### config.mk
export PLATFORM = asap7
export DESIGN_NAME = bin2bcd_seq_flat
export DESIGN_NICKNAME = d
export VERILOG_FILES = /design/src/rtl/bin2bcd_seq_if.sv /design/src/rtl/bin2bcd_seq.sv /design/src/flat_wrapper.sv
export SDC_FILE = /design/constraint.sdc
export NUM_CORES = 1
export LEC_CHECK = 0
export ABC_AREA = 1
export BUFFER_PORTS_ARGS = -buffer_cell BUFx2_ASAP7_75t_R
export CAP_MARGIN = 0
export CORE_MARGIN = 1
export CORE_UTILIZATION = 44
export CORNER = TC
export DETAILED_ROUTE_END_ITERATION = 10
export PLACE_DENSITY = 0.62
export SYNTH_ARGS = -nofsm -noshare
export SYNTH_HDL_FRONTEND = slang
export SYNTH_SLANG_ARGS = --single-unit
### constraint.sdc
# times in ps, capacitances in fF
create_clock -name clk -period 565 [get_ports clk]
set_clock_uncertainty 10 [all_clocks]
set_input_delay 56.5 -clock clk [delete_from_list [all_inputs] [get_ports clk]]
set_output_delay 56.5 -clock clk [all_outputs]
set_load 0.5 [all_outputs]
### src/rtl/bin2bcd_seq_if.sv
// bin2bcd_seq_if: start/done handshake bundle for the sequential binary-to-BCD converter.
//   start : request a conversion (driven by master)
//   bin   : unsigned binary operand, IN_W bits (driven by master)
//   busy  : conversion in progress (driven by slave)
//   done  : one-cycle completion pulse (driven by slave)
//   bcd   : result digits, 4*NDIG bits, ones digit in [3:0] (driven by slave)
interface bin2bcd_seq_if #(
    parameter int IN_W = 8,
    parameter int NDIG = 3
);
    logic                start;
    logic [IN_W-1:0]     bin;
    logic                busy;
    logic                done;
    logic [4*NDIG-1:0]   bcd;

    modport master (
        output start,
        output bin,
        input  busy,
        input  done,
        input  bcd
    );

    modport slave (
        input  start,
        input  bin,
        output busy,
        output done,
        output bcd
    );
endinterface

### src/rtl/bin2bcd_seq.sv
// bin2bcd_seq: sequential double-dabble converter, one input bit per clock.
//   clk : rising-edge clock
//   rst : synchronous active-high reset, overrides everything
//   bus : slave side of bin2bcd_seq_if (start, bin in; busy, done, bcd out)
// A start seen in IDLE captures bin; IN_W shift-add-3 steps follow, after which bcd is
// updated together with a one-cycle done pulse. bcd holds between completions.
module bin2bcd_seq #(
    parameter int IN_W = 8,
    parameter int NDIG = 3
) (
    input  logic          clk,
    input  logic          rst,
    bin2bcd_seq_if.slave  bus
);
    localparam int CNT_W = $clog2(IN_W + 1);
    localparam int BCD_W = 4 * NDIG;
    localparam logic [CNT_W-1:0] LAST_CNT = CNT_W'(IN_W - 1);

    typedef enum logic {
        StIdle  = 1'b0,
        StShift = 1'b1
    } state_e;

    state_e             r_state;
    state_e             w_state_next;
    logic [IN_W-1:0]    r_shift;
    logic [BCD_W-1:0]   r_scratch;
    logic [BCD_W-1:0]   r_bcd;
    logic [CNT_W-1:0]   r_count;
    logic               r_done;
    logic [BCD_W-1:0]   w_adj;
    logic [BCD_W-1:0]   w_scratch_shifted;
    logic               w_accept;
    logic               w_last;

    // Add-3 on every digit >= 5, including the top one; each digit wraps mod 16.
    always_comb begin
        w_adj = r_scratch;
        for (int i = 0; i < NDIG; i++) begin
            if (r_scratch[4*i +: 4] >= 4'd5) begin
                w_adj[4*i +: 4] = r_scratch[4*i +: 4] + 4'd3;
            end
        end
        // Bits shifted out of the scratch top are dropped.
        w_scratch_shifted = {w_adj[BCD_W-2:0], r_shift[IN_W-1]};
    end

    always_comb begin
        w_state_next = r_state;
        w_accept     = 1'b0;
        w_last       = 1'b0;
        case (r_state)
            StIdle: begin
                if (bus.start) begin
                    w_accept     = 1'b1;
                    w_state_next = StShift;
                end
            end
            StShift: begin
                if (r_count == LAST_CNT) begin
                    w_last       = 1'b1;
                    w_state_next = StIdle;
                end
            end
            default: w_state_next = StIdle;
        endcase
    end

    always_ff @(posedge clk) begin
        if (rst) begin
            r_state   <= StIdle;
            r_shift   <= '0;
            r_scratch <= '0;
            r_count   <= '0;
            r_bcd     <= '0;
            r_done    <= 1'b0;
        end else begin
            r_state <= w_state_next;
            r_done  <= w_last;
            if (w_accept) begin
                r_shift   <= bus.bin;
                r_scratch <= '0;
                r_count   <= '0;
            end else if (r_state == StShift) begin
                r_scratch <= w_scratch_shifted;
                r_shift   <= {r_shift[IN_W-2:0], 1'b0};
                r_count   <= r_count + CNT_W'(1);
            end
            if (w_last) begin
                r_bcd <= w_scratch_shifted;
            end
        end
    end

    assign bus.busy = (r_state == StShift);
    assign bus.done = r_done;
    assign bus.bcd  = r_bcd;
endmodule

### src/flat_wrapper.sv
// flat-port wrapper written by rule: the top's interface ports become plain ports
module bin2bcd_seq_flat 
#(
    parameter int IN_W = 8,
    parameter int NDIG = 3
)
  (clk, rst, bus_start, bus_bin, bus_busy, bus_done, bus_bcd);
  bin2bcd_seq_if #(.IN_W(IN_W), .NDIG(NDIG)) bus_i ();
  input  logic clk;
  input  logic rst;
  input wire logic [$bits(bus_i.start)-1:0] bus_start;
  input wire logic [$bits(bus_i.bin)-1:0] bus_bin;
  output wire logic [$bits(bus_i.busy)-1:0] bus_busy;
  output wire logic [$bits(bus_i.done)-1:0] bus_done;
  output wire logic [$bits(bus_i.bcd)-1:0] bus_bcd;
  assign bus_i.start = bus_start;
  assign bus_i.bin = bus_bin;
  assign bus_busy = bus_i.busy;
  assign bus_done = bus_i.done;
  assign bus_bcd = bus_i.bcd;
  bin2bcd_seq #(.IN_W(IN_W), .NDIG(NDIG)) u_core (.clk(clk), .rst(rst), .bus(bus_i));
endmodule
* Word-level counts from Yosys, hierarchy flattened
Cells that the tools add are included.
Storage, ports and cells: register bits after elaboration 38, bits of input ports 11, output and inout bits 14, word-level logic and storage cells 28
Operators by class: add/subtract/negate cells 4, order comparisons 3, eq/ne operators 1, mux-type cells 11, bitwise operators 1, reduce and logical (&&, ||, !) cells 2
Operators by type and width (count):
- two-way mux 8 bit | 2
- >= comparator 4 x 3 -> 1 bit, second input constant | 3
- adder 4 x 2 -> 4 bit, second input constant | 2
- two-way mux 4 bit | 2
- two-way mux 1 bit | 5
- adder 4 x 1 -> 4 bit, second input constant | 1
- equality test 4 x 3 -> 1 bit, second input constant | 1
- adder 3 x 2 -> 3 bit, second input constant | 1
- two-way mux 3 bit | 1
- one-hot mux 1 bit (2 select lines) | 1
- nonzero test 2 bit | 1
- OR reduction 2 bit | 1
- NOT 1 bit | 1

* Logic depth before layout (Yosys ltp)
Gate-level depths: netlist of the first run.
word-level depth 3, depth in mapped cells 7, gate-level depth less buffers 6

* Least setup slack after synthesis of the first run
No wires, ideal clock.
path type register -> register, from register u_core.r_count[0], to register u_core.r_state (netlist: u_core.bus.busy), setup time 20.3 ps, data arrival time 181.3 ps, required time 534.7 ps, slack 353.5 ps, cell stages (with the launch flop) 5, path buffers 1, period minus slack after synthesis 211.5 ps, cells stage by stage DFFHQNx1 > NOR3x2 > NAND3x2 > BUFx6f > AND3x1
On the way: cells in the longest elaborated chain, start to end 3
Ends and longest elaborated chain:
- from (decl) | RTL line bin2bcd_seq.sv:29 | logic [CNT_W-1:0] r_count;
- from (signal assigned) | RTL line bin2bcd_seq.sv:87 | r_count <= r_count + CNT_W'(1);
- equality test 4 x 3 -> 1 bit | RTL line bin2bcd_seq.sv:60 | if (r_count == LAST_CNT) begin
- two-way mux 1 bit | RTL line bin2bcd_seq.sv:60
- one-hot mux 1 bit (2 select lines) | RTL line bin2bcd_seq.sv:52 | case (r_state)
- to (signal assigned) | RTL line bin2bcd_seq.sv:71 | r_state <= StIdle;
- to (signal assigned) | RTL line bin2bcd_seq.sv:78 | r_state <= w_state_next;
- to (decl) | RTL line bin2bcd_seq.sv:24 | state_e r_state;
Every way passes these cells. A chain may end at the register's enable or synchronous reset.

* Worst setup path in the final report of the first run
from register u_core.r_state (netlist: u_core.bus.busy), to output port bus_busy
RTL lines:
- to (decl) | RTL line flat_wrapper.sv:13 | output wire logic [$bits(bus_i.busy)-1:0] bus_busy;
No word-level cell between the ends.

==> flow_summary.json, run 1 <==
{
  "fp.dieW_um": 10.18,
  "cts_tree": "done",
  "finalCritPeriodShare": 0.5719,
  "end_kind": "output port",
  "hold_path_class": "input pin to register",
  "clock.fmax_mhz": 3095,
  "finalHoldViolations": 0,
  "nets": 258,
  "arrival_ps": 257,
  "rows": 30,
  "coreArea_um2": 66.05,
  "setup_viol": 0,
  "synthArstFlopShare": 0,
  "setup_ws_ps": 241.9,
  "grt_pass1_vias": 1676,
  "grt_remaining_overflow": 0,
  "rsz0062_at_grt": "no",
  "route.m4.wl_um": 31,
  "die_height_um": 10.18,
  "cts.sinks": 38,
  "synthToLayoutAreaGrowth_pct": 10.30,
  "power_density_nw_per_um2": 4737,
  "ant_nets": 0,
  "cts_setup_buffers": 0,
  "clk_latency_ps": 53,
  "wl_um": 449,
  "dpl.hpwl_um": 327.1,
  "vias": 1768,
  "postSynthAreaPerCell_um2": 0.1303,
  "synth_top_area_frac": 0.3762,
  "final.setup.tns_ps": 0,
  "relSlewSlack": 0.4354,
  "cts.clk_slew.worst_paths_ps": 35,
  "start_util": 0.4459,
  "wl_per_cell_um": 1.458,
  "syn-instance-count": 226,
  "start_kind": "register",
  "yosysUniqueCellTypes": 26,
  "portBuffers": 24,
  "max-cap-violations": 0,
  "synth-seq-cells": 38,
  "netlist_top_cells_count": "DFFHQNx1 (38), INVx1 (38), NAND2x1 (27)",
  "ios": 25,
  "cp.required_ps": 499,
  "clockBufferDepth": 2,
  "layout_min_cycle_time_ps": 323.1,
  "m2_length_um": 198,
  "drc": 0,
  "ir_drop_mv": 0.9162,
  "synth.net_count": 237,
  "cts_buffers": 5,
  "worst_pin_slew_ps": 180.7,
  "yosys_warnings": 1,
  "grt_pass1_wl_um": 751,
  "drive_above_1_share": 0.3145,
  "ys_seq_area_frac": 0.3762,
  "power.leakage_nw": 27.99,
  "vias_per_cell": 5.740,
  "crit_type": "register to output port",
  "dp_slack_ps": 263.6,
  "place.gp.congestion": 0.5150,
  "ctsHoldBuffers": 0,
  "grt_util_all_layers": 0.05855,
  "yosys-top-cells-area": "DFFHQNx1 (38%), NAND2x1 (8.0%), OA21x2 (8.0%)",
  "dieArea_um2": 103.7,
  "drtIter0Drc": 21,
  "clockRootBuffer": "BUFx2",
  "antenna-diode-count": 0,
  "synth_top_area_cell": "DFFHQNx1",
  "postCtsResizedCells": 0,
  "drt-pass1-iter-count": 2,
  "slew_violations": 0,
  "run_status": "finished, final reports clean",
  "route.m3.wl_um": 203,
  "cts_max_level": 2,
  "grt_max_degree": 20,
  "synth_top_flop_cell": "DFFHQNx1",
  "syn_area_um2": 29.45,
  "cp_max_fo": 19
}
[through the flow]
step / hold WS [ps] / area, µm² / instances / utilization / total power, W
after floorplan: 57.52 / 29.45 / 226 / - / 0.0001086
after global placement: 59.52 / 31.73 / 300 / 0.4804 / 0.0001099
after detailed placement: 59.60 / 31.73 / 300 / 0.4804 / 0.0001099
after CTS: 24.06 / 32.48 / 308 / 0.4918 / 0.0001549
after global routing: 22.09 / 32.48 / 308 / 0.4918 / 0.0001585
final: 24.32 / 32.48 / 308 / 0.4918 / 0.0001539
[path summary, 6_finish.rpt]
check               startpoint                    to  slack [ps]  depth (start not counted)
max            u_core.bus.busy              bus_busy         242                          2
max reg2reg    u_core.bus.busy  u_core.r_scratch[10]         262                          5
min reg2reg  u_core.r_shift[7]     u_core.bus.bcd[0]          58                          3
min                        rst     u_core.bus.bcd[3]          24                          2
[logic make-up (layout without fill, tap and decap cells)]
kind of cell           Yosys count  in the layout  synth area share
buffers and inverters           52             74            0.1099
flip-flops                      38             38            0.3762
XOR/XNOR                         6              6           0.03267
AND/OR/NAND/NOR                 70             70            0.2559
AO/OA/AOI/OAI                   60             60            0.2252
[sequential cells by signal (all words and copies together), names as in the netlist]
register	count
u_core.bus.done	1
u_core.r_shift	8
u_core.bus.bcd	12
u_core.r_count	4
u_core.r_scratch	12
u_core.bus.busy	1
[cells in the final DEF (no fill, tap or decap)]
cell       n
INVx1     38
DFFHQNx1  38
BUFx2     30
NAND2x1   27
OA21x2    23
AOI21x1   19
NOR2x1    14
AND3x1    11
AO22x1     8
XOR2x2     6
OAI21x1    5
AO21x1     5
NAND3x1    4
NOR2x2     3
AND2x2     3
INVx2      2
NAND3x2    2
OR2x2      2
NOR3x2     2
INVx8      1
AND2x4     1
NOR3x1     1
BUFx4f     1
BUFx10     1
BUFx3      1
[power breakdown]
part	total, W	internal, W	switching [W]
Clock	0.0000476	0.0000213	0.0000263
Combinational	0.0000201	0.00000930	0.0000108
Sequential	0.0000861	0.0000824	0.00000373
Total	0.000154	0.000113	0.0000409
[worst max-delay path, stage by stage (launching register included)]
cell	delay (ps)
DFFHQNx1	131
INVx8	36
BUFx2	31
[layout make-up]
cell class	count	area, µm²
multi-input cells	136	15.13
well taps	60	1.750
clock buffers	8	0.7582
flip-flops and latches	38	11.08
repair buffers	25	1.837
fillers	370	33.56
inverters	41	1.925
[routing by layer]
layer	track usage	share of wire
M7	0	0
M6	0	0
M5	0.01931	0.036
M4	0.02460	0.069
M3	0.1093	0.45
M2	0.1341	0.44
Power figures use the tool's default switching activity.
==> run 2, diff against run 1 <==
--- a/config.mk
+++ b/config.mk
@@ -5,14 +5,14 @@
 export SDC_FILE = /design/constraint.sdc
 export NUM_CORES = 1
 export LEC_CHECK = 0
-export ABC_AREA = 1
+export ABC_AREA = 0
 export BUFFER_PORTS_ARGS = -buffer_cell BUFx2_ASAP7_75t_R
 export CAP_MARGIN = 0
 export CORE_MARGIN = 1
 export CORE_UTILIZATION = 44
 export CORNER = TC
 export DETAILED_ROUTE_END_ITERATION = 10
-export PLACE_DENSITY = 0.62
+export PLACE_DENSITY = 0.65
 export SYNTH_ARGS = -nofsm -noshare
 export SYNTH_HDL_FRONTEND = slang
 export SYNTH_SLANG_ARGS = --single-unit
==> constraint.sdc (replaced) <==
# times in ps, capacitances in fF
create_clock -name clk -period 260 [get_ports clk]
set_clock_uncertainty 10 [all_clocks]
set_input_delay 26 -clock clk [delete_from_list [all_inputs] [get_ports clk]]
set_output_delay 26 -clock clk [all_outputs]
set_load 0.5 [all_outputs]
==> run 2 against run 1 <==
Net effect: die area down 10%; worst hold slack got worse by 12 ps; worst setup slack got worse by 230 ps; flip-flop and latch count unchanged; final cell count shrank 6.2%; register-to-register slack got worse by 250 ps; power grew 100%; clock-buffer cell count shrank 2; combinational power is 140% higher; critical path type is now register to register.
==> flow_summary.json, run 2 <==
{
  "run_status": "finished, final reports clean",
  "start_util": 0.4471,
  "power_density_nw_per_um2": 10220,
  "power.leakage_nw": 26.99,
  "total_power_w": 0.0003136,
  "end_kind": "register",
  "hold_path_class": "input pin to register",
  "vias_per_cell": 5.934,
  "cp_max_fo": 12,
  "vias": 1715,
  "coreArea_um2": 57.56,
  "layout_common_cells": "BUFx2 (40), DFFHQNx1 (38), INVx1 (22)",
  "die_height_um": 9.647,
  "fp.dieW_um": 9.647,
  "wl_um": 417,
  "rr_worst_depth": 7,
  "ir_drop_mv": 2.340,
  "reg2reg_slack_ps": 9,
  "grt_pass1_vias": 1662,
  "grt_util_all_layers": 0.06112,
  "max_stage_delay_ps": 62,
  "ant_nets": 0,
  "synth-seq-cells": 38,
  "min_to": "u_core.r_shift[0]",
  "finalHoldViolations": 0,
  "worst_pin_slew_ps": 61.56,
  "ios": 25,
  "grt_max_degree": 16,
  "drtIter0Drc": 14,
  "setup_ws_ps": 8.692,
  "yosys_warnings": 1,
  "synth_top_flop_cell": "DFFHQNx1",
  "rows": 28,
  "antenna-diode-count": 0,
  "relSlewSlack": 0.8076,
  "synth.net_count": 203,
  "clk_latency_ps": 52,
  "final.setup.tns_ps": 0,
  "ys_seq_area_frac": 0.4306,
  "slew_violations": 0,
  "rsz0062_at_grt": "no",
  "path_common_cell": "BUFx3",
  "path_cells": "BUFx3 -> OR4x1 -> BUFx3 -> OAI21x1 -> BUFx6f -> NOR2x1 -> AO21x2",
  "grt_pass1_wl_um": 701,
  "postSynthAreaPerCell_um2": 0.1340,
  "yosys-top-cells-area": "DFFHQNx1 (43%), NAND2x1 (6.8%), OA211x2 (6.3%)",
  "synth_top_area_frac": 0.4306,
  "hold_path_depth": 4,
  "placed_cells": 270,
  "cpMaxStageDelayCell": "DFFHQNx1",
  "clock.fmax_mhz": 3979,
  "synthToLayoutAreaGrowth_pct": 19.21,
  "cp.required_ps": 301,
  "wl_per_cell_um": 1.443,
  "grt_remaining_overflow": 0,
  "cts_buffers": 5,
  "arrival_ps": 292,
  "nFillCells": 315,
  "synthMostInstantiatedCell": "DFFHQNx1",
  "place.gp.congestion": 0.5525,
  "max-cap-violations": 0,
  "timing.rr.start": "u_core.bus.busy",
  "drive_above_1_share": 0.4077,
  "final_common_cell": "BUFx2",
  "nets": 245,
  "drc": 0,
  "dieArea_um2": 93.06,
  "netlist_top_cells_count": "DFFHQNx1 (38), INVx1 (23), NAND2x1 (20)",
  "portBuffers": 24,
  "dp_slack_ps": 8.417,
  "synthArstFlopShare": 0,
  "clockBufferDepth": 2,
  "instances_no_fill": 289,
  "syn-instance-count": 192,
  "r2r_end": "u_core.bus.bcd[2]",
  "cts.clk_slew.worst_paths_ps": 32,
  "drt-pass1-iter-count": 2,
  "setup_viol": 0,
  "start_kind": "register",
  "cts_tree": "done",
  "clockRootBuffer": "BUFx2",
  "min_from": "bus_bin[0]",
  "cts_max_level": 2,
  "layout_min_cycle_time_ps": 251.3,
  "dpl.hpwl_um": 295,
  "cts.sinks": 38,
  "yosysUniqueCellTypes": 23,
  "syn_area_um2": 25.73,
  "synth_top_area_cell": "DFFHQNx1",
  "worst_hold_slack_ps": 12.12,
  "crit_type": "register to register",
  "finalCritPeriodShare": 0.9666
}
## run 2: changes by cell type after synthesis, moves of 6 or more
cell,before,now
AO21x1,5,14
AO21x2,0,6
AO22x1,8,0
AOI211x1,0,8
AOI21x1,19,6
BUFx2,2,8
INVx1,38,23
NAND2x1,27,20
OA211x2,0,14
OA21x2,23,5
OAI22x1,0,6
OR2x2,2,8
## run 2: layout make-up
cell class / instances / area [µm²] / share of cell area
Multi-Input combinational cell: 119 / 12.64 / 0.4121
Sequential cell: 38 / 11.08 / 0.3612
Timing Repair Buffer: 45 / 3.674 / 0.1198
Tap cell: 56 / 1.633 / 0.05323
Inverter: 25 / 1.166 / 0.03802
Clock buffer: 6 / 0.4811 / 0.01568
## run 2: cells by family (layout without fill, tap and decap cells)
| logic type | count (synthesis) | in the layout | share of synthesized area |
|---|---|---|---|
| AOI/OAI and AO/OA | 63 | 63 | 0.2884 |
| xor gates and xnor gates | 4 | 4 | 0.02493 |
| buffers and inverters | 35 | 76 | 0.07875 |
| DFF | 38 | 38 | 0.4306 |
| and+or+nand+nor | 52 | 52 | 0.1773 |
## run 2: timing repair
| action | CTS | global route |
|---|---|---|
| setup buffers | 1 | 0 |
| resized for setup | 6 | 3 |
| hold endpoints to repair | 12 | 0 |
| setup endpoints to repair | 1 | 4 |
| hold buffers | 11 | 0 |
| cloned | 1 | 0 |
## run 2: metrics by stage
stage | instance area [µm²] | util
after floorplan | 25.73 | -
after global placement | 29.00 | 0.5038
after detailed placement | 29.00 | 0.5038
after CTS | 30.62 | 0.5319
after global routing | 30.68 | 0.5329
final | 30.68 | 0.5329
## run 2: worst max path at each step
stage                           start                   to  cells after the start  slack [ps]
floorplan           u_core.r_count[0]    u_core.bus.bcd[2]                      5          34
global placement      u_core.bus.busy  u_core.r_scratch[1]                      6           9
detailed placement    u_core.bus.busy  u_core.r_scratch[1]                      6           8
CTS                   u_core.bus.busy             bus_busy                      4           4
global route          u_core.bus.busy    u_core.bus.bcd[7]                      7        0.06
finish                u_core.bus.busy    u_core.bus.bcd[2]                      7           9
## run 2: where the power goes
| part | switching, W | internal (W) |
|---|---|---|
| logic | 0.0000239 | 0.0000248 |
| clock network | 0.0000526 | 0.0000268 |
| registers | 0.00000639 | 0.000179 |
## run 2: metal layers
metal | part of all wire | vias up | GRT usage | wire (µm)
M1 | - | 725 | - | -
M2 | 0.40 | 903 | 0.1200 | 165
M3 | 0.49 | 76 | 0.1240 | 203
M4 | 0.091 | 11 | 0.03311 | 38
M5 | 0.024 | 0 | 0.02129 | 10
M6 | 0 | 0 | 0 | 0
M7 | 0 | - | 0 | 0
## run 2: worst max-delay path: cells and delay by family, from the launching register on
kind | cells | cell delay (ps)
buffers and inverters | 3 | 79
and+or+nand+nor | 2 | 50
DFF | 1 | 62
AOI/OAI and AO/OA | 2 | 45
